$ cat src/rtl/cpu_arb_pkg.sv
// cpu_arb_pkg: shared state/grant encodings and default widths for the IF/M memory arbiter
package cpu_arb_pkg;
    localparam int DEF_ADDR_W = 16;
    localparam int DEF_DATA_W = 16;
    localparam int DEF_MEM_LAT = 2;
    localparam int DEF_STARVE_MAX = 4;
    localparam logic [1:0] ST_IDLE = 2'd0;
    localparam logic [1:0] ST_BUSY_IF = 2'd1;
    localparam logic [1:0] ST_BUSY_D = 2'd2;
    localparam logic GNT_IF = 1'b0;
    localparam logic GNT_D = 1'b1;
endpackage

$ cat src/rtl/arb_lat_counter.sv
// arb_lat_counter: load/decrement counter timing the fixed memory latency, done at zero
module arb_lat_counter #(
    parameter int W = 2
) (
    input  logic         clk,
    input  logic         reset_n,
    input  logic         load,
    input  logic [W-1:0] load_val,
    input  logic         dec,
    output logic         done
);
    logic [W-1:0] cnt;
    // load at issue, then count down toward zero while an access is in flight
    always_ff @(posedge clk or negedge reset_n)
        if (!reset_n) cnt <= '0;
        else if (load) cnt <= load_val;
        else if (dec && cnt != '0) cnt <= cnt - 1'b1;
    assign done = (cnt == '0);
endmodule

$ cat src/rtl/cpu_mem_arbiter.sv
// cpu_mem_arbiter: shares one single-ported memory between instruction fetch and data access
// Optional ARB_PERF_CNT_EN adds saturating stall/conflict performance counters.
module cpu_mem_arbiter
    import cpu_arb_pkg::*;
#(
    parameter int ADDR_W = DEF_ADDR_W,
    parameter int DATA_W = DEF_DATA_W,
    parameter int MEM_LAT = DEF_MEM_LAT,
    parameter int STARVE_MAX = DEF_STARVE_MAX
) (
    input  logic              clk,
    input  logic              reset_n,
    input  logic              if_req,
    input  logic [ADDR_W-1:0] if_addr,
    output logic [DATA_W-1:0] if_rdata,
    output logic              if_ack,
    input  logic              d_req,
    input  logic              d_we,
    input  logic [ADDR_W-1:0] d_addr,
    input  logic [DATA_W-1:0] d_wdata,
    output logic [DATA_W-1:0] d_rdata,
    output logic              d_ack,
    output logic              stall_if,
    output logic              stall_pipe,
    output logic              mem_en,
    output logic              mem_we,
    output logic [ADDR_W-1:0] mem_addr,
    output logic [DATA_W-1:0] mem_wdata,
    input  logic [DATA_W-1:0] mem_rdata
`ifdef ARB_PERF_CNT_EN
    ,
    output logic [15:0]       perf_if_stall,
    output logic [15:0]       perf_conflict
`endif
);
    localparam int LW = $clog2(MEM_LAT + 1);
    localparam int SW = $clog2(STARVE_MAX + 1);

    logic [1:0]    state, next_state;
    logic [SW-1:0] starve_cnt;
    logic elig_if, elig_d, starved, gnt_valid, gnt, cnt_done, lat_done, flush_r, if_fin, d_fin;

    assign elig_if = if_req & ~if_ack;
    assign elig_d = d_req & ~d_ack;
    assign starved = (starve_cnt == SW'(STARVE_MAX));
    assign gnt_valid = (state == ST_IDLE) & (elig_if | elig_d);
    assign gnt = (elig_if & (~elig_d | starved)) ? GNT_IF : GNT_D;
    assign lat_done = (state != ST_IDLE) & cnt_done;
    assign if_fin = lat_done & (state == ST_BUSY_IF) & ~flush_r & if_req;
    assign d_fin = lat_done & (state == ST_BUSY_D);

    arb_lat_counter #(.W(LW)) u_lat (
        .clk      (clk),
        .reset_n  (reset_n),
        .load     (gnt_valid),
        .load_val (LW'(MEM_LAT)),
        .dec      (state != ST_IDLE),
        .done     (cnt_done)
    );

    // state register
    always_ff @(posedge clk or negedge reset_n)
        if (!reset_n) state <= ST_IDLE;
        else state <= next_state;

    // grant moves IDLE to the winner's BUSY state; expiry of the latency returns to IDLE
    always_comb
        next_state = gnt_valid ? ((gnt == GNT_IF) ? ST_BUSY_IF : ST_BUSY_D)
                   : lat_done ? ST_IDLE : state;

    // pipeline freezes while its own request is outstanding
    always_comb begin
        stall_if = if_req & ~if_ack;
        stall_pipe = d_req & ~d_ack;
    end

    // issue: one-cycle strobe and latched address/data of the granted access
    always_ff @(posedge clk or negedge reset_n)
        if (!reset_n) begin
            mem_en <= 1'b0;
            mem_we <= 1'b0;
            mem_addr <= '0;
            mem_wdata <= '0;
        end else begin
            mem_en <= gnt_valid;
            if (gnt_valid) begin
                mem_we <= (gnt == GNT_D) & d_we;
                mem_addr <= (gnt == GNT_IF) ? if_addr : d_addr;
                if (gnt == GNT_D) mem_wdata <= d_wdata;
            end
        end

    // completion: capture read data and pulse the owner's ack; writes leave d_rdata alone
    always_ff @(posedge clk or negedge reset_n)
        if (!reset_n) begin
            if_ack <= 1'b0;
            d_ack <= 1'b0;
            if_rdata <= '0;
            d_rdata <= '0;
        end else begin
            if_ack <= if_fin;
            d_ack <= d_fin;
            if (if_fin) if_rdata <= mem_rdata;
            if (d_fin && !mem_we) d_rdata <= mem_rdata;
        end

    // a fetch dropped mid-access still completes in memory but is never acknowledged
    always_ff @(posedge clk or negedge reset_n)
        if (!reset_n) flush_r <= 1'b0;
        else flush_r <= gnt_valid ? 1'b0 : ((state == ST_BUSY_IF) & ~if_req) ? 1'b1 : flush_r;

    // count data grants taken while a fetch waits; any fetch grant clears it
    always_ff @(posedge clk or negedge reset_n)
        if (!reset_n) starve_cnt <= '0;
        else if (gnt_valid)
            starve_cnt <= (gnt == GNT_IF) ? '0 : (if_req & ~starved) ? starve_cnt + 1'b1 : starve_cnt;

`ifdef ARB_PERF_CNT_EN
    // saturating counters of fetch-stall cycles and idle-cycle request conflicts
    always_ff @(posedge clk or negedge reset_n)
        if (!reset_n) begin
            perf_if_stall <= '0;
            perf_conflict <= '0;
        end else begin
            if (stall_if && perf_if_stall != 16'hFFFF) perf_if_stall <= perf_if_stall + 1'b1;
            if ((state == ST_IDLE) && elig_if && elig_d && perf_conflict != 16'hFFFF)
                perf_conflict <= perf_conflict + 1'b1;
        end
`endif
endmodule

$ cat config.mk
export PLATFORM = asap7
export DESIGN_NAME = cpu_mem_arbiter
export DESIGN_NICKNAME = d
export VERILOG_FILES = /design/src/rtl/cpu_arb_pkg.sv /design/src/rtl/arb_lat_counter.sv /design/src/rtl/cpu_mem_arbiter.sv
export SDC_FILE = /design/constraint.sdc
export NUM_CORES = 1
export LEC_CHECK = 0
export CAP_MARGIN = 20
export CORE_ASPECT_RATIO = 1.75
export CORE_MARGIN = 1
export CORE_UTILIZATION = 30
export CORNER = TC
export CTS_BUF_LIST = BUFx4_ASAP7_75t_R BUFx8_ASAP7_75t_R
export DETAILED_ROUTE_END_ITERATION = 6
export DONT_BUFFER_PORTS = 1
export PLACE_DENSITY = 0.53
export SETUP_SLACK_MARGIN = 15.0
export SLEW_MARGIN = 10
export SYNTH_ARGS = -nofsm -noshare
export SYNTH_HDL_FRONTEND = slang
export SYNTH_SLANG_ARGS = --single-unit
$ cat constraint.sdc
# times in ps, capacitances in fF
create_clock -name clk -period 260 [get_ports clk]
set_clock_uncertainty 20 [all_clocks]
set_input_delay 39 -clock clk [delete_from_list [all_inputs] [get_ports clk]]
set_output_delay 39 -clock clk [all_outputs]
set_load 1 [all_outputs]
==> out/qor.txt, run 1 <==
outcome: finished, violations left
failing checks: setup timing
Post-synth ARST share: 100.0%
crit path to: mem_addr[5]
crit start category: register
mean post-synth cell area: 0.1460 µm²
Core ar.: 181.9 µm²
number of global-route vias before repair: 4370
reg2reg path depth: 5
Rows: 66
Cell Pwr Density: 24610 mW/mm²
die area: 244.4 µm²
area grow syn2layout: 41.92%
CP Capture Type: register
crit-path max FO: 8
TritonRoute pass-1 iters: 4
synthesized area: 55.20 µm²
register clock-pin slew on the reported worst setup and hold paths: 26 ps
slew margin rel.: 62.68%
IO buf count: 0
diode count: 0
final setup vio count: 45
cts bufs inserted: 9
Hold Crit Class: in -> reg
RSZ-0062 raised after global routing: true
GRT overflow: 0
DP Wirelength: 902.9 µm
most frequent cells in the layout: BUFx2 (129), DFFASRHQNx1 (76), TIEHIx1 (76)
CTS tree: built
min Tclk post-route: 272.8 ps
Max Freq: 3.666 GHz
Final Hold Vio Count: 0
# clock sinks: 76
Worst EP required: 299 ps
DRC: 0
maximum vdd drop: 0.005633 V
Yosys reg bits: 76
first-pass GRT wire length: 2.146 mm
share of cells above drive strength 1: 48.57%
Initial Util: 30.35%
die height: 19.94 µm
pre-CTS setup slack: -13.93 ps
CTS Root Cell: BUFx4
DR vias/cell: 5.724
FF-to-FF End: mem_addr[5]
MaxCap Viol Count: 0
kind of critical path: reg -> reg
Top Ports: 139
antenna viol nets, final: 0
largest net degree at the start of global routing: 77
Total Routing Usage GR: 7.026%
Nets: 692
Seq/Total Area, Yosys: 52.19%
die width: 12.25 µm
Mapped Cells: 378
worst slew pin tran: 119.4 ps
Iter 0 DRT Violations: 70
post-synth cell types: 30
total power: 1.928 mW
Slew Viols, Final: 0
WL per Instance: 1.875 µm
Final Cycle Share: 104.9%
commonest non-fill, non-tap cell in the layout: BUFx2
Worst R2R Start: d_ack
FF-to-FF setup slack: -13 ps
via count: 4350
Clock Tree Buf Depth: 2
dominant synthesized flop cell: DFFASRHQNx1
final worst slack: -12.76 ps
Total Routed Length: 1.425 mm
Syn. warnings: 1
GPL Wtd Cong: 0.5374
Pleak: 54.93 nW
htree depth: 3
CP Data Arrival Time: 312 ps
CP Launch Point: d_ack
insertion delay to the later sink of the worst-skew pair: 64 ps
## cell usage after synthesis, drive strengths merged, types with 3 or more instances
cell type	instances	area, µm²
AND2	3	0.2624
AO21	48	4.330
BUF	24	3.193
DFFASRHQN	76	28.81
INV	82	3.674
NAND2	23	2.187
NOR2	33	2.945
OA21	7	0.7144
OA211	33	3.849
OR2	16	1.400
OR4	18	1.837
## worst min-delay path by stage
stage	from	to	slack [ps]	cells past startpoint
2_1_floorplan	reset_n	d_ack	-2	0
3_3_place_gp	reset_n	mem_addr[11]	-0.4	0
3_5_place_dp	reset_n	mem_addr[4]	-0.1	0
4_1_cts	if_req	if_rdata[11]	0.03	2
5_1_grt	d_addr[1]	mem_addr[1]	0.3	3
6_report	if_addr[13]	mem_addr[13]	5	3
## where the power goes
part	leakage, nW	switching, mW	internal [mW]
clock	1.73	0.128	0.0792
sequential	13.3	0.126	0.587
combinational	39.9	0.485	0.523
total	54.9	0.739	1.19
## stage by stage
step	TNS [ps]	std cells	area, µm²	hold slack, ps	util, %
floorplan	-188.0	453	58.63	-2.163	-
global placement	-184.2	589	62.18	-0.4174	34.19
detailed placement	-300.5	589	62.18	-0.1496	34.19
CTS	-246.4	735	75.25	0.03484	41.37
global route	-617.3	760	78.34	0.2656	43.07
finish	-272.3	760	78.34	4.995	43.07
## worst max-delay path: stages (launching register included)
cell and delay (ps):
DFFASRHQNx1 71, NAND2x2 20, AO21x2 49, BUFx6f 32, OR4x1 33, OA211x2 38
## flip-flops by register name, indices dropped and copies added (netlist names)
| name | flops |
|---|---|
| mem_addr | 16 |
| if_ack | 1 |
| d_rdata | 16 |
| if_rdata | 16 |
| mem_en | 1 |
| u_lat.cnt | 2 |
| state | 2 |
| mem_wdata | 16 |
| flush_r | 1 |
| mem_we | 1 |
| d_ack | 1 |
| starve_cnt | 3 |
## kinds of logic after synthesis
logic type | after synthesis | synth area share [%]
flops | 76 | 52.19
buf+inv | 106 | 12.44
compound gates | 97 | 18.41
simple gates | 98 | 16.88
other cells | 1 | 0.07924
## cell type report
type | instances | area (µm²)
fillers | 902 | 103.5
flip-flops and latches | 76 | 28.81
multi-input cells | 197 | 21.17
repair buffers | 179 | 15.73
well taps | 132 | 3.849
inverters | 82 | 3.805
tie cells | 76 | 3.324
clock buffers | 10 | 1.021
clock inverters | 6 | 0.4811
repair inverters | 2 | 0.1458
## layer usage
metal / wire [µm] / global-route usage, % / up-vias
M6: 0 / 0 / 0
M7: 0 / 0 / -
M5: 95 / 3.376 / 0
M2: 454 / 12.60 / 2344
M1: - / - / 1632
M3: 771 / 15.78 / 287
M4: 104 / 2.280 / 87
## timing repair
item / 4_1_cts / 5_1_grt
cloned: 11 / 2
hold buffers: 109 / 22
setup endpoints to repair: 72 / 73
hold endpoints to repair: 146 / 22
setup buffers: 10 / 2
pin swaps: 20 / 27
No activity file was read; power rests on OpenSTA's default activity.
==> inputs of run 2 (changes only) <==
Settings changed: TNS_END_PERCENT from default to 1.
==> run 2 against run 1 <==
The run ends with hold timing, setup timing unresolved. Power is 4.6% lower. Largest cell class unchanged. Clock power hardly changed. Sequential cell count stayed put. Utilization is 1.9 points lower. Sequential share of layout area is 1.7 points higher. Maximum frequency is 1.3% lower. Worst setup slack worse by 3.5 ps. Register-to-register slack worse by 3 ps. Sequential power is 1% lower. Non-clock buffer count is 22 lower. Via count is 2.7% lower. Worst hold slack worse by 5.9 ps.
==> out/qor.txt, run 2 (synthesis results as in run 1) <==
failing checks: hold timing, setup timing
Pleak: 50.16 nW
Final Cycle Share: 106.2%
WL per Instance: 1.819 µm
Total Routed Length: 1.335 mm
CP Data Arrival Time: 313 ps
via count: 4231
Worst EP required: 297 ps
area grow syn2layout: 35.60%
antenna viol nets, final: 0
Initial Util: 30.35%
CP Capture Type: register
min Tclk post-route: 276.2 ps
kind of critical path: reg -> reg
CTS tree: built
Slowest-stage cell, CP: DFFASRHQNx1
DR vias/cell: 5.764
first-pass GRT wire length: 2.075 mm
most frequent cells in the layout: BUFx2 (110), DFFASRHQNx1 (76), TIEHIx1 (76)
share of cells above drive strength 1: 44.19%
Total Routing Usage GR: 6.725%
utilization after layout: 41.16%
insertion delay to the later sink of the worst-skew pair: 63 ps
Worst R2R Start: if_ack
htree depth: 3
MaxCap Viol Count: 0
FF-to-FF setup slack: -16 ps
Final Hold Slack: -0.9061 ps
DP Wirelength: 911.3 µm
cts bufs inserted: 9
Core ar.: 181.9 µm²
reg2reg path depth: 6
crit start category: register
Cell Pwr Density: 24580 mW/mm²
# clock sinks: 76
final setup vio count: 35
worst slew pin tran: 125.3 ps
Critical Path Max Stage Delay: 75 ps
crit path cell chain: NAND2x2 > AO21x2 > BUFx6f > BUFx3 > NAND2x1 > OA211x2
Clock Tree Buf Depth: 2
diode count: 0
commonest non-fill, non-tap cell in the layout: BUFx2
Top Ports: 139
TritonRoute pass-1 iters: 4
Crit path buffers/inverters: 2
Iter 0 DRT Violations: 58
maximum vdd drop: 0.005309 V
Rows: 66
die height: 19.94 µm
Crit path max-delay family: flip-flops
outcome: finished, violations left
FF-to-FF End: mem_addr[5]
die width: 12.25 µm
number of global-route vias before repair: 4431
GPL Wtd Cong: 0.5555
IO buf count: 0
slew margin rel.: 60.85%
CTS Root Cell: BUFx4
largest net degree at the start of global routing: 77
crit-path max FO: 22
GRT overflow: 0
RSZ-0062 raised after global routing: true
die area: 244.4 µm²
CP Launch Point: if_ack
Hold Crit Class: in -> async
DRC: 0
Nets: 668
register clock-pin slew on the reported worst setup and hold paths: 22 ps
Slew Viols, Final: 0
Max Freq: 3.620 GHz
final worst slack: -16.22 ps
Final Hold Vio Count: 1
[run 2: how the worst max path moves through the flow]
stage                    to  depth (start not counted)
6_report        mem_addr[5]                          6
4_1_cts         mem_addr[5]                          6
3_5_place_dp   mem_addr[15]                          6
3_3_place_gp    mem_addr[0]                          6
2_1_floorplan        mem_we                          7
5_1_grt         mem_addr[5]                          6
[run 2: layout make-up]
| class | instances | area [µm²] |
|---|---|---|
| inverters | 82 | 3.791 |
| multi-input cells | 197 | 20.27 |
| clock inverters | 2 | 0.1312 |
| well taps | 132 | 3.849 |
| tie cells | 76 | 3.324 |
| clock buffers | 12 | 1.371 |
| flip-flops and latches | 76 | 28.81 |
| repair buffers | 157 | 13.31 |
| fillers | 862 | 107.0 |
[run 2: power breakdown]
group	leakage, nW	internal [mW]	switching [mW]	total (mW)
Combinational	35.1	0.475	0.451	0.926
Clock	1.80	0.0971	0.113	0.210
Sequential	13.3	0.588	0.117	0.704
[run 2: layer usage]
metal | share of wire (%) | routed length (µm) | track usage [%]
M6 | 0 | 0 | 0
M7 | 0 | 0 | 0
M3 | 53 | 703 | 14.84
M4 | 8.7 | 116 | 2.755
M2 | 32 | 428 | 11.81
M5 | 6.4 | 86 | 3.275
[run 2: worst register-to-register path: stages, from the launching register on]
cell,delay (ps)
DFFASRHQNx1,75
NAND2x2,29
AO21x2,39
BUFx6f,35
BUFx3,27
NAND2x1,8
OA211x2,37
[run 2: metrics by stage]
stage          setup TNS (ps)  cells  cell area, µm²  total power [mW]  setup WS, ps
2_1_floorplan          -223.7    453           58.48             1.447        -13.74
3_3_place_gp           -327.0    599           62.87             1.534        -20.70
3_5_place_dp           -400.7    599           62.87             1.546        -22.90
4_1_cts                -338.7    728           74.10             1.845        -14.98
5_1_grt                -627.7    734           74.85             1.921        -22.90
6_report               -348.7    734           74.85             1.840        -16.22
[run 2: what timing repair did]
item / 4_1_cts / 5_1_grt
endpoints found under the hold margin: 147 / 6
pin swaps: 26 / 13
setup buffers: 6 / 0
setup endpoints to repair: 73 / 74
cloned: 3 / 0
hold buffers: 106 / 6
==> inputs of run 3 (changes only) <==
Settings changed: ABC_AREA from default to 1, HOLD_SLACK_MARGIN from default to 2.0, RECOVER_POWER from default to 50.
==> run 3 against run 2 <==
The flow finishes with violations (slew limit). Sequential share of layout area fell by 4.3 points. Critical path depth is 1 higher. Cell count rose by 16%. Worst setup slack better by 24 ps. Synthesized cell count grew 1.9%. Synthesized area grew 0.50%. Utilization grew 5.2 points. Global-route usage decreased by 0.18 points. Combinational power is 1% higher. Clock power down 2%. Design area rose by 13%. Largest power group unchanged.
==> out/qor.txt, run 3 <==
outcome: finished, violations left
failing checks: slew limit
crit path to: mem_addr[7]
Area contributors post-synth: DFFASRHQNx1 (52%), OAI21x1 (12%), NAND2x1 (11%)
area of the multi-input gates: 21.86 µm²
first-pass GRT wire length: 2.011 mm
crit start category: register
MaxCap Viol Count: 0
post-synth cell types: 23
Final Hold Slack: 4.482 ps
Critical Path Max Stage Delay: 72 ps
slew margin rel.: -6.369%
die width: 12.28 µm
Fill cells: 842
diode count: 0
CP Capture Type: register
Mapped Cells: 385
Iter 0 DRT Violations: 26
reg2reg path depth: 7
CTS tree: built
Hold Crit Class: in -> reg
Rows: 66
register clock-pin slew on the reported worst setup and hold paths: 25 ps
Slowest-stage cell, CP: DFFASRHQNx1
htree depth: 3
fin area: 84.32 µm²
synthesized area: 55.48 µm²
FF+latch area: 28.81 µm²
area post-placement: 63.32 µm²
final worst slack: 7.921 ps
Initial Util: 30.50%
Total Routing Usage GR: 6.542%
area grow syn2layout: 51.98%
Synth top cells by count: INVx1 (94), DFFASRHQNx1 (76), NAND2x1 (71)
DRC: 0
Cell Pwr Density: 21020 mW/mm²
FF-to-FF End: mem_addr[7]
Total Routed Length: 1.418 mm
GPL Wtd Cong: 0.5442
Slew Viols, Final: 77
cts bufs inserted: 9
share of cells above drive strength 1: 45.96%
Syn. warnings: 1
IO buf count: 0
Post-synth ARST share: 100.0%
Pleak: 58.84 nW
commonest non-fill, non-tap cell in the layout: BUFx2
# clock sinks: 76
CP Launch Point: starve_cnt[0]
worst slew pin tran: 340.4 ps
antenna viol nets, final: 0
crit-path max FO: 11
Max Freq: 3.967 GHz
Worst EP required: 287 ps
pre-CTS setup slack: -5.949 ps
insertion delay to the later sink of the worst-skew pair: 65 ps
kind of critical path: reg -> reg
Worst R2R Start: starve_cnt[0]
CP Data Arrival Time: 279 ps
Crit path max-delay family: flip-flops
Clock Tree Buf Depth: 2
DR vias/cell: 5.167
number of global-route vias before repair: 4207
Hold Crit Start: mem_rdata[11]
die height: 19.99 µm
FF-to-FF setup slack: 8 ps
Final Cycle Share: 96.95%
die area: 245.4 µm²
Crit path buffers/inverters: 2
Top Ports: 139
post-synth top area share: 51.93%
dominant synthesized flop cell: DFFASRHQNx1
Seq/Total Area, Yosys: 51.93%
Core ar.: 181.9 µm²
TritonRoute pass-1 iters: 3
WL per Instance: 1.668 µm
most frequent cells in the layout: BUFx2 (218), INVx1 (94), DFFASRHQNx1 (76), TIEHIx1 (76), NAND2x1 (58)
final setup vio count: 0
DP Wirelength: 860.9 µm
most common cell in the netlist: INVx1
crit path cell chain: NAND2x2 > OAI21x1 > AOI21x1 > BUFx6f > BUFx6f > AOI21x1 > NAND2x2
Synth area leader: DFFASRHQNx1
Final TNS setup: 0 ps
CTS Root Cell: BUFx4
min Tclk post-route: 252.1 ps
RSZ-0062 raised after global routing: true
via count: 4392
Final Hold Vio Count: 0
Crit. path cell count: 7
Yosys reg bits: 76
largest net degree at the start of global routing: 77
GRT overflow: 0
Nets: 782
maximum vdd drop: 0.005891 V
mean post-synth cell area: 0.1441 µm²
run 3: cell types whose count changed after synthesis, moves of 18 or more:
cell	previous run	this run
AO21x1	39	5
OAI21x1	2	56
NAND2x1	20	71
NOR2x1	32	2
AOI21x1	0	18
OA211x2	33	0
run 3: final cells by class:
class	count	share of cell area, %
clock inverters	6	0.5706
repair buffers	256	24.68
multi-input cells	199	25.92
flip-flops and latches	76	34.17
well taps	132	4.565
clock buffers	10	1.210
tie cells	76	3.943
inverters	95	4.946
run 3: worst min-delay path by stage:
stage / to / slack (ps) / depth (start not counted)
final: d_rdata[11] / 4 / 5
after global routing: mem_addr[5] / 1 / 5
after CTS: mem_addr[5] / -30 / 3
after detailed placement: if_rdata[6] / -0.6 / 0
after global placement: if_rdata[6] / -0.7 / 0
after floorplan: d_ack / -2 / 0
run 3: kinds of logic after synthesis:
group,Yosys count,share of synthesized area (%)
xor gates and xnor gates,1,0.2891
buffers and inverters,109,10.28
AOI/OAI and AO/OA,80,16.53
other,1,0.07884
and+or+nand+nor,118,20.89
DFF,76,51.93
run 3: repair_timing:
| item | in CTS | in global routing |
|---|---|---|
| gates cloned | 7 | 2 |
| endpoints found under the setup margin | 66 | 72 |
| setup buffers | 4 | 3 |
| hold buffers | 127 | 92 |
| hold endpoints to repair | 146 | 29 |
| pin swaps | 3 | 8 |
run 3: where the power goes:
group          switching, mW  leakage, nW  internal (mW)
registers             0.0736         12.7          0.557
logic                  0.532         44.4          0.404
clock network          0.127         1.73         0.0791
total                  0.733         58.8           1.04
run 3: worst min-delay path, stage by stage:
cell	delay [ps]
BUFx2	15
BUFx2	17
INVx1	7
BUFx2	19
OAI21x1	9
run 3: per-layer routing:
layer	wire, µm	GRT usage [%]
M2	423	10.90
M3	782	14.72
M4	132	2.926
M5	79	3.111
M6	0	0
M7	0	0
run 3: per-stage QoR:
step           util (%)  power (mW)  cells
5_1_grt           46.36       1.853    850
6_report          46.36       1.772    850
2_1_floorplan         -       1.287    460
4_1_cts           41.85       1.719    753
3_3_place_gp      34.82       1.374    599
3_5_place_dp      34.82       1.387    599
